--- src/rtl/jtag_axi_pkg.sv ---
// Shared AXI4-Lite constants, LED register map and FSM state types for the
// JTAG-AXI LED slave.
package jtag_axi_pkg;

    localparam logic [1:0]  AXI_RESP_OKAY   = 2'b00;
    localparam logic [1:0]  AXI_RESP_SLVERR = 2'b10;

    localparam logic [11:0] LED_OFS = 12'h000;
    localparam logic [11:0] ID_OFS  = 12'h004;
    localparam logic [11:0] CNT_OFS = 12'h008;

    localparam logic [31:0] LED_ID_VALUE = 32'h4C454401;

    typedef enum logic { W_IDLE, W_RESP } wr_state_e;
    typedef enum logic { R_IDLE, R_DATA } rd_state_e;

    typedef struct packed {
        logic hit_led;
        logic hit_id;
        logic hit_cnt;
        logic err;
    } dec_t;

endpackage

--- src/rtl/axi_lite_led_decode.sv ---
// Combinational address decoder for the LED slave's 4 KB window.
// Offset 0x8 only decodes when AXI_LED_TXN_CNT_EN is defined.
module axi_lite_led_decode
    import jtag_axi_pkg::*;
#(
    parameter int                        AXI_ADDR_WIDTH = 32,
    parameter logic [AXI_ADDR_WIDTH-1:0] BASE_ADDR      = 32'h43C00000
) (
    input  logic [AXI_ADDR_WIDTH-1:0] addr_i,
    output dec_t                      dec_o
);

    logic [AXI_ADDR_WIDTH-1:0] ofs;
    logic                      in_win;
    logic [11:0]               word_ofs;
    logic                      unused_lsb;

    // Unsigned wrap puts addresses below BASE_ADDR far outside the window.
    assign ofs        = addr_i - BASE_ADDR;
    assign in_win     = (ofs >> 12) == '0;
    assign word_ofs   = {ofs[11:2], 2'b00};
    assign unused_lsb = ^ofs[1:0];

    always_comb begin
        dec_o = '0;
        if (in_win) begin
            dec_o.hit_led = (word_ofs == LED_OFS);
            dec_o.hit_id  = (word_ofs == ID_OFS);
`ifdef AXI_LED_TXN_CNT_EN
            dec_o.hit_cnt = (word_ofs == CNT_OFS);
`endif
        end
        dec_o.err = !(dec_o.hit_led || dec_o.hit_id || dec_o.hit_cnt);
    end

endmodule

--- src/rtl/axi_lite_led_slave.sv ---
// AXI4-Lite slave owning the LED output register behind the JTAG-AXI bridge.
// Define AXI_LED_TXN_CNT_EN to expose a read-only LED write counter at offset 0x8.
module axi_lite_led_slave
    import jtag_axi_pkg::*;
#(
    parameter int                        AXI_ADDR_WIDTH = 32,
    parameter int                        AXI_DATA_WIDTH = 32,
    parameter logic [AXI_ADDR_WIDTH-1:0] BASE_ADDR      = 32'h43C00000,
    parameter int                        LED_WIDTH      = 4,
    parameter logic [LED_WIDTH-1:0]      LED_RESET_VAL  = '0
) (
    input  logic                        sys_clk,
    input  logic                        sys_resetn,
    input  logic [AXI_ADDR_WIDTH-1:0]   s_axi_awaddr,
    input  logic                        s_axi_awvalid,
    output logic                        s_axi_awready,
    input  logic [AXI_DATA_WIDTH-1:0]   s_axi_wdata,
    input  logic [AXI_DATA_WIDTH/8-1:0] s_axi_wstrb,
    input  logic                        s_axi_wvalid,
    output logic                        s_axi_wready,
    output logic [1:0]                  s_axi_bresp,
    output logic                        s_axi_bvalid,
    input  logic                        s_axi_bready,
    input  logic [AXI_ADDR_WIDTH-1:0]   s_axi_araddr,
    input  logic                        s_axi_arvalid,
    output logic                        s_axi_arready,
    output logic [AXI_DATA_WIDTH-1:0]   s_axi_rdata,
    output logic [1:0]                  s_axi_rresp,
    output logic                        s_axi_rvalid,
    input  logic                        s_axi_rready,
    output logic [LED_WIDTH-1:0]        led_pins
);

    // Keeps every ready low until the first edge after reset release.
    logic                        init_q;

    wr_state_e                   wstate_q;
    logic                        aw_held_q;
    logic                        w_held_q;
    logic [AXI_ADDR_WIDTH-1:0]   awaddr_q;
    logic [AXI_DATA_WIDTH-1:0]   wdata_q;
    logic [AXI_DATA_WIDTH/8-1:0] wstrb_q;
    logic                        bvalid_q;
    logic [1:0]                  bresp_q;

    rd_state_e                   rstate_q;
    logic                        rvalid_q;
    logic [1:0]                  rresp_q;
    logic [AXI_DATA_WIDTH-1:0]   rdata_q;

    logic [LED_WIDTH-1:0]        led_q;
    logic [LED_WIDTH-1:0]        led_d;

    dec_t                        wdec;
    dec_t                        rdec;
    logic                        commit;
    logic                        wr_ok;
    logic [AXI_DATA_WIDTH-1:0]   rd_word;
    logic                        unused_ok;

    axi_lite_led_decode #(
        .AXI_ADDR_WIDTH (AXI_ADDR_WIDTH),
        .BASE_ADDR      (BASE_ADDR)
    ) u_wdec (
        .addr_i (awaddr_q),
        .dec_o  (wdec)
    );

    axi_lite_led_decode #(
        .AXI_ADDR_WIDTH (AXI_ADDR_WIDTH),
        .BASE_ADDR      (BASE_ADDR)
    ) u_rdec (
        .addr_i (s_axi_araddr),
        .dec_o  (rdec)
    );

    assign s_axi_awready = init_q && !aw_held_q && !bvalid_q;
    assign s_axi_wready  = init_q && !w_held_q && !bvalid_q;
    assign s_axi_arready = init_q && !rvalid_q;
    assign s_axi_bvalid  = bvalid_q;
    assign s_axi_bresp   = bresp_q;
    assign s_axi_rvalid  = rvalid_q;
    assign s_axi_rresp   = rresp_q;
    assign s_axi_rdata   = rdata_q;
    assign led_pins      = led_q;

    // Only the LED register is writable; ID and counter are read-only.
    assign wr_ok  = wdec.hit_led;
    assign commit = (wstate_q == W_IDLE) && aw_held_q && w_held_q;
    assign led_d  = (commit && wr_ok && wstrb_q[0]) ? wdata_q[LED_WIDTH-1:0] : led_q;

    assign unused_ok = ^{wdata_q, wstrb_q, wdec, rdec.err, rdec.hit_cnt};

    always_ff @(posedge sys_clk or negedge sys_resetn) begin
        if (!sys_resetn) begin
            init_q    <= 1'b0;
            wstate_q  <= W_IDLE;
            aw_held_q <= 1'b0;
            w_held_q  <= 1'b0;
            awaddr_q  <= '0;
            wdata_q   <= '0;
            wstrb_q   <= '0;
            bvalid_q  <= 1'b0;
            bresp_q   <= AXI_RESP_OKAY;
        end else begin
            init_q <= 1'b1;
            case (wstate_q)
                W_IDLE: begin
                    if (aw_held_q && w_held_q) begin
                        bvalid_q <= 1'b1;
                        bresp_q  <= wr_ok ? AXI_RESP_OKAY : AXI_RESP_SLVERR;
                        wstate_q <= W_RESP;
                    end else begin
                        if (s_axi_awvalid && s_axi_awready) begin
                            aw_held_q <= 1'b1;
                            awaddr_q  <= s_axi_awaddr;
                        end
                        if (s_axi_wvalid && s_axi_wready) begin
                            w_held_q <= 1'b1;
                            wdata_q  <= s_axi_wdata;
                            wstrb_q  <= s_axi_wstrb;
                        end
                    end
                end
                W_RESP: begin
                    if (s_axi_bready) begin
                        bvalid_q  <= 1'b0;
                        aw_held_q <= 1'b0;
                        w_held_q  <= 1'b0;
                        wstate_q  <= W_IDLE;
                    end
                end
                default: wstate_q <= W_IDLE;
            endcase
        end
    end

    always_ff @(posedge sys_clk or negedge sys_resetn) begin
        if (!sys_resetn) led_q <= LED_RESET_VAL;
        else             led_q <= led_d;
    end

`ifdef AXI_LED_TXN_CNT_EN
    logic [31:0] cnt_q;
    logic [31:0] cnt_d;

    // Counts every OKAY LED write, including ones whose strobe leaves the LEDs alone.
    assign cnt_d = cnt_q + ((commit && wr_ok) ? 32'd1 : 32'd0);

    always_ff @(posedge sys_clk or negedge sys_resetn) begin
        if (!sys_resetn) cnt_q <= '0;
        else             cnt_q <= cnt_d;
    end
`endif

    always_comb begin
        rd_word = '0;
        if (rdec.hit_led)     rd_word[LED_WIDTH-1:0] = led_q;
        else if (rdec.hit_id) rd_word = AXI_DATA_WIDTH'(LED_ID_VALUE);
`ifdef AXI_LED_TXN_CNT_EN
        else if (rdec.hit_cnt) rd_word = AXI_DATA_WIDTH'(cnt_q);
`endif
    end

    // rd_word samples led_q before any write committing on the same edge.
    always_ff @(posedge sys_clk or negedge sys_resetn) begin
        if (!sys_resetn) begin
            rstate_q <= R_IDLE;
            rvalid_q <= 1'b0;
            rresp_q  <= AXI_RESP_OKAY;
            rdata_q  <= '0;
        end else begin
            case (rstate_q)
                R_IDLE: begin
                    if (s_axi_arvalid && s_axi_arready) begin
                        rvalid_q <= 1'b1;
                        rdata_q  <= rd_word;
                        rresp_q  <= rdec.err ? AXI_RESP_SLVERR : AXI_RESP_OKAY;
                        rstate_q <= R_DATA;
                    end
                end
                R_DATA: begin
                    if (s_axi_rready) begin
                        rvalid_q <= 1'b0;
                        rstate_q <= R_IDLE;
                    end
                end
                default: rstate_q <= R_IDLE;
            endcase
        end
    end

endmodule

--- config.mk ---
export PLATFORM = asap7
export DESIGN_NAME = axi_lite_led_slave
export DESIGN_NICKNAME = d
export VERILOG_FILES = /design/src/rtl/jtag_axi_pkg.sv /design/src/rtl/axi_lite_led_decode.sv /design/src/rtl/axi_lite_led_slave.sv
export SDC_FILE = /design/constraint.sdc
export NUM_CORES = 1
export LEC_CHECK = 0
export BUFFER_PORTS_ARGS = -buffer_cell BUFx2_ASAP7_75t_R
export CORE_MARGIN = 1
export CORE_UTILIZATION = 50
export CORNER = TC
export CTS_CLUSTER_DIAMETER = 15
export CTS_CLUSTER_SIZE = 14
export DETAILED_ROUTE_END_ITERATION = 16
export PLACE_DENSITY = 0.91
export SLEW_MARGIN = 30
export SYNTH_ARGS = -nofsm -noshare
export SYNTH_HDL_FRONTEND = slang
export SYNTH_HIERARCHICAL = 1
export SYNTH_MINIMUM_KEEP_SIZE = 0
export SYNTH_SLANG_ARGS = --single-unit
export TNS_END_PERCENT = 20
--- constraint.sdc ---
# times in ps, capacitances in fF
create_clock -name sys_clk -period 360 [get_ports sys_clk]
set_input_delay 18 -clock sys_clk [delete_from_list [all_inputs] [get_ports sys_clk]]
set_output_delay 18 -clock sys_clk [all_outputs]
set_load 1 [all_outputs]
==> results of run 1 <==
## worst max path at each step
stage,start,end,slack [ps],depth (start not counted)
final,awaddr_q[28],led_pins[3],12,8
after detailed placement,awaddr_q[28],led_pins[1],20,8
after global routing,awaddr_q[28],led_pins[1],0.4,8
after floorplan,awaddr_q[28],led_pins[0],39,8
after global placement,awaddr_q[28],led_pins[2],23,8
after CTS,awaddr_q[28],led_pins[1],14,8
## layout make-up
| cell class | count | area, sq um |
|---|---|---|
| Fill cell | 467 | 32.43 |
| Sequential cell | 53 | 20.09 |
| Multi-Input combinational cell | 138 | 15.44 |
| Timing Repair Buffer | 107 | 7.844 |
| Tie cell | 76 | 3.324 |
| Inverter | 69 | 3.076 |
| Tap cell | 68 | 1.983 |
| Clock buffer | 8 | 0.5832 |
## cell usage in the layout (no fill, tap or decap), types with 5 or more instances in the layout
cell type / n
AND5x1: 11
BUFx2: 112
OR4x1: 9
TIEHIx1: 54
NOR2x1: 5
TIELOx1: 22
AO21x1: 6
INVx1: 66
DFFASRHQNx1: 53
OR5x1: 38
AOI21x1: 5
AND2x2: 7
OA21x2: 35
## routing by layer
layer / up-vias / routed length (um) / GRT usage
M7: - / 0 / 0
M4: 91 / 92 / 0.02615
M2: 1768 / 282 / 0.1798
M3: 280 / 445 / 0.1822
M6: 0 / 0 / 0
M5: 0 / 77 / 0.04189
M1: 1258 / - / -
## state kept, by name, indices dropped and copies added, names as in the netlist, 4 cells and up
name / count
awaddr_q: 30
led_pins: 4
s_axi_rdata: 5
wdata_q: 4
## what timing repair did
item                                   4_1_cts  5_1_grt
hold buffers                                 7        4
gates resized for setup                      0        0
endpoints found under the hold margin        6       55
setup buffers                                0        0
## stage by stage
step,std cells,power [mW]
global route,519,0.6770
floorplan,387,0.5624
CTS,515,0.6514
detailed placement,500,0.5801
global placement,500,0.5726
finish,519,0.6529
## power by group through the flow
stage                     combinational (mW)  clock [mW]  sequential (mW)
final                                  0.267      0.0726            0.313
after global routing                   0.282      0.0778            0.318
after CTS                              0.265      0.0730            0.314
after detailed placement               0.260           0            0.320
after global placement                 0.255           0            0.317
after floorplan                        0.257           0            0.306
## critical path, stage by stage (launching register included)
cell	delay, ps
DFFASRHQNx1	63
INVx1	14
OR4x1	40
OR5x1	50
NOR2x1	15
AND5x1	51
INVx1	12
OR5x1	64
AOI21x1	18
==> impl_metrics.py, run 1 <==
metrics = {
    "status": {
        "status": "completed",
    },
    "job": {
        "drv_cap": 0,
    },
    "floorplan": {
        "die_area_sq_um": 127.6,
        "rows": 34,
        "ioPinCount": 152,
        "die_h_um": 11.30,
        "start_util": 0.5096,
        "core_sq_um": 84.77,
        "die_x_um": 11.30,
    },
    "clock_network": {
        "insertion_delay_ps": 57,
        "cts.clk_slew.worst_paths_ps": 43,
        "cts_buffers": 5,
        "cts_buffer_depth": 2,
        "clkSinkCount": 53,
        "cts_root_buf": "BUFx2",
        "cts_tree": "done",
        "h-tree-depth": 2,
    },
    "placement": {
        "pre_cts_ws_ps": 19.85,
        "dpl.hpwl_um": 673.3,
        "placed_cell_area_sq_um": 50.94,
        "io_buffer_count": 94,
        "place.gp.congestion": 0.5351,
    },
    "power_and_ir_drop": {
        "power_frac_clock": 0.111,
        "comb_power_share": 0.409,
        "powerDensity_mw_per_mm2": 12470,
        "seqPwrFrac": 0.480,
        "ir_drop_mv": 3.810,
        "leakage_nw": 33.22,
        "swShare": 0.3612,
        "cell_internal_pwr_uw": 417.1,
        "switchingPower_uw": 235.8,
    },
    "routing": {
        "drt_iter0_drc": 105,
        "finalWirelength_um": 897,
        "vias": 3397,
        "drc_errors": 0,
        "dr.pass1.iters": 3,
        "antenna_left": 0,
        "post_drt_via_cell_ratio": 6.545,
        "wl_per_cell_um": 1.728,
    },
    "setup_path": {
        "crit-reg2reg-capture": "led_pins[3]",
        "worstSetupPathType": "reg -> reg",
        "startpoint_type": "flop",
        "crit_required_ps": 397,
        "reg2reg_depth": 8,
        "arrival_ps": 385,
        "worst-path-max-fanout": 6,
        "cp-end-kind": "flop",
        "r2r_slack_ps": 12,
        "r2r_start": "awaddr_q[28]",
    },
    "timing": {
        "skew_ps": 6.128,
        "slew-limit-headroom": 0.5370,
        "final_hold_viol_count": 0,
        "setup_violations": 0,
        "finalCritPeriodShare": 0.9660,
        "max_slew.worst_pin.slew_ps": 148.2,
        "finalCriticalPeriod_ps": 347.8,
        "fmax_ghz": 2.875,
        "rsz0062_at_grt": "false",
        "worst_slack_ps": 12.22,
        "tns_ps": 0,
        "holdWs_ps": 1.457,
        "final_max_slew_viol_count": 0,
    },
    "global_routing": {
        "grt_usage": 0.08778,
        "grt_pass1_wl_mm": 1.456,
        "grt_pass1_vias": 3468,
        "grt_overflow": 0,
        "grt_start_max_net_pins": 54,
    },
    "cells_and_area": {
        "diodes": 0,
        "synthToLayoutAreaGrowth_pct": 21.16,
        "nets": 557,
        "drive_above_1_share": 0.3747,
        "fin_util": 0.6175,
        "stdcell_area_sq_um": 52.34,
    },
    "synth": {
        "synth.avg_cell_area_sq_um": 0.1371,
        "yosys_warnings": 34,
        "postSynthCellCount": 315,
        "syn-cell-area_sq_um": 43.20,
    },
    "worst_hold_path": {
        "hp-class": "in -> async",
    },
}
(Power assumes the default switching activity.)
==> run 2: changes to the inputs <==
--- a/config.mk
+++ b/config.mk
@@ -7,16 +7,14 @@
 export LEC_CHECK = 0
 export BUFFER_PORTS_ARGS = -buffer_cell BUFx2_ASAP7_75t_R
 export CORE_MARGIN = 1
-export CORE_UTILIZATION = 50
+export CORE_UTILIZATION = 47
 export CORNER = TC
 export CTS_CLUSTER_DIAMETER = 15
 export CTS_CLUSTER_SIZE = 14
 export DETAILED_ROUTE_END_ITERATION = 16
-export PLACE_DENSITY = 0.91
+export PLACE_DENSITY = 0.9
 export SLEW_MARGIN = 30
 export SYNTH_ARGS = -nofsm -noshare
 export SYNTH_HDL_FRONTEND = slang
-export SYNTH_HIERARCHICAL = 1
-export SYNTH_MINIMUM_KEEP_SIZE = 0
 export SYNTH_SLANG_ARGS = --single-unit
 export TNS_END_PERCENT = 20
==> run 2 against run 1 <==
Compared with the run above: first-iteration DRC count decreased by 42%; die area shrank 5.8%; global-route usage up 0.22 points; count of clock-buffer cells in the layout is 3 lower; largest cell class unchanged; critical path depth down 2; design area is 6.2% higher; highest routed layer unchanged.
==> impl_metrics.py, run 2 <==
metrics = {
    "clock_network": {
        "cts-resized-gates": 0,
        "postCtsSetupRepairBufs": 0,
        "cts.clk_slew.worst_paths_ps": 53,
        "cts_buffer_depth": 2,
        "clkSinkCount": 53,
        "cts_buffers": 5,
        "h-tree-depth": 2,
        "cts_root_buf": "BUFx2",
        "cts_tree": "done",
        "holdBufCountCts": 80,
        "insertion_delay_ps": 61,
    },
    "setup_path": {
        "worstPathCellList": "INVx1, AND3x1, AND3x1, BUFx6f, NOR2x1, AO21x1",
        "max_stage_delay_ps": 73,
        "arrival_ps": 345,
        "crit_top_cell": "AND3x1",
        "cp_slowest_cell": "DFFASRHQNx1",
        "worstSetupPathType": "reg -> reg",
        "startpoint_type": "flop",
        "cp-end-kind": "flop",
        "worst-path-max-fanout": 61,
        "crit_required_ps": 416,
    },
    "timing": {
        "skew_ps": 8.486,
        "rsz0062_at_grt": "false",
        "setup_violations": 0,
        "slew-limit-headroom": 0.5605,
        "final_hold_viol_count": 0,
        "final_max_slew_viol_count": 0,
        "max_slew.worst_pin.slew_ps": 140.6,
        "tns_ps": 0,
        "finalCriticalPeriod_ps": 288.8,
        "holdWs_ps": 2.251,
        "finalCritPeriodShare": 0.8023,
        "fmax_ghz": 3.462,
        "worst_slack_ps": 71.16,
    },
    "status": {
        "status": "completed",
    },
    "placement": {
        "io_buffer_count": 94,
        "dpl.hpwl_um": 608.1,
        "pre_cts_ws_ps": 73.17,
        "placed_cell_area_sq_um": 47.02,
        "place.gp.congestion": 0.5276,
    },
    "power_and_ir_drop": {
        "power_uw": 632.6,
        "switchingPower_uw": 229.4,
        "comb_power_share": 0.364,
        "cell_internal_pwr_uw": 403.1,
        "swShare": 0.3627,
        "ir_drop_mv": 3.878,
        "leakage_nw": 37.05,
        "seqPwrFrac": 0.510,
        "powerDensity_mw_per_mm2": 11380,
        "power_frac_clock": 0.127,
    },
    "routing": {
        "wl_per_cell_um": 1.699,
        "finalWirelength_um": 960,
        "dr.pass1.iters": 4,
        "drc_errors": 0,
        "wl_m3_um": 494,
        "drt_iter0_drc": 61,
        "wl_m2_um": 302,
        "route.m4.wl_um": 100,
        "antenna_left": 0,
        "post_drt_via_cell_ratio": 5.779,
        "vias": 3265,
    },
    "cells_and_area": {
        "largest-register": "awaddr_q",
        "multi_input_area_sq_um": 13.15,
        "final_cell_mix": "BUFx2, TIEHIx1, DFFASRHQNx1",
        "final_common_cell": "BUFx2",
        "stdcell_area_sq_um": 55.58,
        "nFillCells": 347,
        "diodes": 0,
        "synthToLayoutAreaGrowth_pct": 47.24,
        "drive_above_1_share": 0.4431,
        "nets": 607,
        "largest_register_ffs": 30,
        "ff_latch_area_sq_um": 20.09,
    },
    "synth": {
        "synth.avg_cell_area_sq_um": 0.1446,
        "yosysTopAreaCell": "DFFASRHQNx1",
        "yosysMostFrequentCell": "DFFASRHQNx1",
        "synth.distinct_cells": 26,
        "ys_seq_elements": 53,
        "yosys_warnings": 1,
        "yosysTopAreaCellShare": 0.5323,
        "synthTopCellsByCount": "DFFASRHQNx1, BUFx2, NOR2x1, AO21x1, INVx1",
        "ys_top_cells_by_area": "DFFASRHQNx1, NOR2x1, BUFx2",
        "syn-cell-area_sq_um": 37.75,
        "postSynthCellCount": 261,
        "yosysSeqAreaShare": 0.5323,
        "dominantRegCellSynth": "DFFASRHQNx1",
        "async_flop_share": 1.000,
    },
    "global_routing": {
        "grt_pass1_vias": 3188,
        "grt_pass1_wl_mm": 1.411,
        "grt_overflow": 0,
        "grt_usage": 0.08998,
        "grt_start_max_net_pins": 62,
    },
    "floorplan": {
        "ioPinCount": 152,
        "start_util": 0.4903,
        "core_sq_um": 76.98,
        "die_x_um": 10.96,
        "rows": 32,
        "die_area_sq_um": 120.1,
        "die_h_um": 10.96,
    },
    "job": {
        "drv_cap": 0,
    },
    "worst_hold_path": {
        "hp-class": "in -> reg",
    },
}
[run 2: per-layer routing]
layer | share of wire | track usage | up-vias
M1 | - | - | 1243
M2 | 0.31 | 0.1724 | 1694
M3 | 0.51 | 0.1914 | 262
M4 | 0.10 | 0.02692 | 66
M5 | 0.066 | 0.04934 | 0
M6 | 0 | 0 | 0
M7 | 0 | 0 | -
[run 2: metrics by stage]
stage	instances	util
after floorplan	335	-
after global placement	456	0.6108
after detailed placement	456	0.6108
after CTS	544	0.6979
after global routing	565	0.7220
final	565	0.7220
[run 2: critical path: cells and delay by family, from the launching register on]
kind	cells	cell delay (ps)
AOI/OAI and AO/OA	1	28
buffers and inverters	2	65
DFF	1	73
and+or+nand+nor	3	83
[run 2: kinds of logic after synthesis]
group | count (synthesis) | share of synthesized area
compound gates | 56 | 0.1518
simple gates | 79 | 0.1966
buf+inv | 71 | 0.1170
other cells | 2 | 0.002317
flops | 53 | 0.5323
[run 2: cell type report]
type,count,share of cell area
Multi-Input combinational cell,135,0.2366
Tap cell,64,0.03358
Timing Repair Buffer,197,0.2657
Clock buffer,5,0.006558
Tie cell,76,0.05981
Clock inverter,3,0.009182
Sequential cell,53,0.3615
Inverter,32,0.02702
[run 2: worst paths after layout]
| kind | end | slack [ps] | cells past startpoint | from |
|---|---|---|---|---|
| setup / recovery | awaddr_q[6] | 71 | 6 | init_q |
| hold / removal | rstate_q | 2 | 5 | s_axi_arvalid |
| setup reg to reg | awaddr_q[6] | 71 | 6 | init_q |
| hold reg to reg | led_pins[3] | 50 | 1 | wdata_q[3] |
| max in group asynchronous | awaddr_q[8] | 280 | 6 | sys_resetn |
| min in group asynchronous | awaddr_q[21] | 11 | 5 | sys_resetn |
[run 2: power groups by stage]
stage	Combinational (mW)	Sequential (mW)	Clock, mW
final	0.230	0.322	0.0801
after global routing	0.240	0.325	0.0851
after CTS	0.218	0.318	0.0810
after detailed placement	0.201	0.324	0
after global placement	0.197	0.322	0
after floorplan	0.170	0.315	0
==> run 3: changes to the inputs <==
--- a/config.mk
+++ b/config.mk
@@ -7,12 +7,12 @@
 export LEC_CHECK = 0
 export BUFFER_PORTS_ARGS = -buffer_cell BUFx2_ASAP7_75t_R
 export CORE_MARGIN = 1
-export CORE_UTILIZATION = 47
+export CORE_UTILIZATION = 43
 export CORNER = TC
 export CTS_CLUSTER_DIAMETER = 15
 export CTS_CLUSTER_SIZE = 14
 export DETAILED_ROUTE_END_ITERATION = 16
-export PLACE_DENSITY = 0.9
+export PLACE_DENSITY = 0.87
 export SLEW_MARGIN = 30
 export SYNTH_ARGS = -nofsm -noshare
 export SYNTH_HDL_FRONTEND = slang
==> constraint.sdc (replaced) <==
# times in ps, capacitances in fF
create_clock -name sys_clk -period 260 [get_ports sys_clk]
set_input_delay 13 -clock sys_clk [delete_from_list [all_inputs] [get_ports sys_clk]]
set_output_delay 13 -clock sys_clk [all_outputs]
set_load 1 [all_outputs]
==> run 3 against run 2 <==
Compared with the run above: design area up 2.9%; hold slack got worse by 0.43 ps; count of clock-buffer cells in the layout is 1 higher; non-clock buffer count rose by 20; combinational power up 63%; global-route usage down 0.056 points; critical endpoint is now led_pins[2].
==> impl_metrics.py, run 3 (synthesis gave the netlist of run 2 again) <==
metrics = {
    "timing": {
        "max_slew.worst_pin.slew_ps": 170.3,
        "slew-limit-headroom": 0.4679,
        "finalCritPeriodShare": 0.9706,
        "tns_ps": 0,
        "worst_slack_ps": 7.652,
        "holdWs_ps": 1.820,
        "finalCriticalPeriod_ps": 252.3,
        "rsz0062_at_grt": "true",
        "final_max_slew_viol_count": 0,
        "setup_violations": 0,
        "final_hold_viol_count": 0,
        "skew_ps": 6.565,
        "fmax_ghz": 3.963,
    },
    "setup_path": {
        "worstPathCellList": "AND4x1, AND5x1, AND5x1, AND5x2, AOI21x1",
        "worstSetupPathType": "reg -> reg",
        "worst-path-max-fanout": 4,
        "r2r_start": "awaddr_q[14]",
        "max_stage_delay_ps": 75,
        "cp-end-kind": "flop",
        "cp_slowest_cell": "DFFASRHQNx1",
        "reg2reg_depth": 5,
        "r2r_slack_ps": 8,
        "cp.depth": 5,
        "cp_top_family": "simple AND/OR/NAND/NOR gates",
        "crit_required_ps": 316,
        "startpoint_type": "flop",
        "crit-reg2reg-capture": "led_pins[2]",
        "path_buf_inv": 0,
        "arrival_ps": 308,
        "crit_top_cell": "AND5x1",
    },
    "cells_and_area": {
        "fin_util": 0.6666,
        "synthToLayoutAreaGrowth_pct": 51.45,
        "largest_register_ffs": 30,
        "nFillCells": 426,
        "drive_above_1_share": 0.4702,
        "nets": 627,
        "largest-register": "awaddr_q",
        "final_common_cell": "BUFx2",
        "diodes": 0,
        "final_cell_mix": "BUFx2, TIEHIx1, DFFASRHQNx1",
    },
    "floorplan": {
        "die_area_sq_um": 129.3,
        "die_h_um": 11.37,
        "start_util": 0.4402,
        "rows": 34,
        "ioPinCount": 152,
        "die_x_um": 11.37,
        "core_sq_um": 85.76,
    },
    "clock_network": {
        "clkSinkCount": 53,
        "insertion_delay_ps": 58,
        "cts_tree": "done",
        "h-tree-depth": 2,
        "cts.clk_slew.worst_paths_ps": 47,
        "cts_buffer_depth": 2,
        "cts_buffers": 5,
        "cts_root_buf": "BUFx2",
    },
    "routing": {
        "drt_iter0_drc": 50,
        "post_drt_via_cell_ratio": 5.635,
        "vias": 3319,
        "antenna_left": 0,
        "finalWirelength_um": 942,
        "dr.pass1.iters": 4,
        "wl_per_cell_um": 1.599,
        "drc_errors": 0,
    },
    "worst_hold_path": {
        "holdCritStartpoint": "s_axi_awaddr[27]",
        "hp-class": "in -> reg",
        "min_path_cells": 4,
        "min_to": "awaddr_q[27]",
    },
    "placement": {
        "place.gp.congestion": 0.5468,
        "io_buffer_count": 94,
        "pre_cts_ws_ps": -18.03,
        "dpl.hpwl_um": 629.3,
    },
    "global_routing": {
        "grt_usage": 0.08943,
        "grt_pass1_wl_mm": 1.482,
        "grt_start_max_net_pins": 54,
        "grt_pass1_vias": 3275,
        "grt_overflow": 0,
    },
    "power_and_ir_drop": {
        "comb_power_share": 0.409,
        "leakage_nw": 38.96,
        "swShare": 0.3424,
        "ir_drop_mv": 5.003,
        "powerDensity_mw_per_mm2": 16040,
        "power_frac_clock": 0.122,
        "cell_internal_pwr_uw": 602.9,
        "switchingPower_uw": 313.9,
        "seqPwrFrac": 0.469,
    },
    "status": {
        "status": "completed",
    },
    "job": {
        "drv_cap": 0,
    },
}
[run 3: how the worst max path moves through the flow]
stage                     start        endpoint  slack [ps]
6_report           awaddr_q[14]     led_pins[2]           8
5_1_grt            awaddr_q[14]     led_pins[2]        -0.2
4_1_cts            awaddr_q[14]     led_pins[2]           2
3_5_place_dp   s_axi_araddr[27]  s_axi_rdata[0]         -18
3_3_place_gp   s_axi_araddr[27]  s_axi_rdata[2]         -15
2_1_floorplan            init_q  s_axi_rdata[0]         0.9
[run 3: power by group through the flow]
stage	registers, mW	logic [mW]	clock network [mW]
after floorplan	0.436	0.235	0
after global placement	0.434	0.328	0
after detailed placement	0.436	0.333	0
after CTS	0.428	0.366	0.113
after global routing	0.437	0.393	0.119
final	0.430	0.375	0.112
[run 3: area by class of cell]
type,count,area [sq um],share of cell area
tie,76,3.324,0.05815
inverter,32,1.516,0.02652
timing repair buffer,217,16.21,0.2836
tap,68,1.983,0.03469
clock inverter,2,0.1604,0.002805
sequential,53,20.09,0.3514
multi-input combinational,135,13.34,0.2334
clock buffer,6,0.5395,0.009436
[run 3: worst reg2reg max path, delay by kind of cell (launching register included)]
family | cells | stage delay [ps]
AO/OA/AOI/OAI | 1 | 13
flip-flops | 1 | 75
AND/OR/NAND/NOR | 4 | 162
[run 3: repair_timing]
action,in CTS,in global routing
hold buffers,99,7
hold endpoints to repair,99,7
setup endpoints to repair,4,19
pin swaps,1,0
resized for setup,1,3
setup buffers,1,0
[run 3: through the flow]
| stage | power, mW | instance area (sq um) | cells |
|---|---|---|---|
| finish | 0.9168 | 57.17 | 589 |
| global route | 0.9488 | 57.17 | 589 |
| detailed placement | 0.7689 | 48.42 | 474 |
| CTS | 0.9064 | 56.60 | 582 |
| global placement | 0.7616 | 48.42 | 474 |
| floorplan | 0.6710 | 41.00 | 335 |
[run 3: layer usage]
metal,wire length [um],up-vias,global-route usage
M1,-,1283,-
M2,292,1729,0.1781
M3,481,257,0.1992
M4,123,50,0.03162
M5,44,0,0.02517
M6,0,0,0
M7,0,-,0
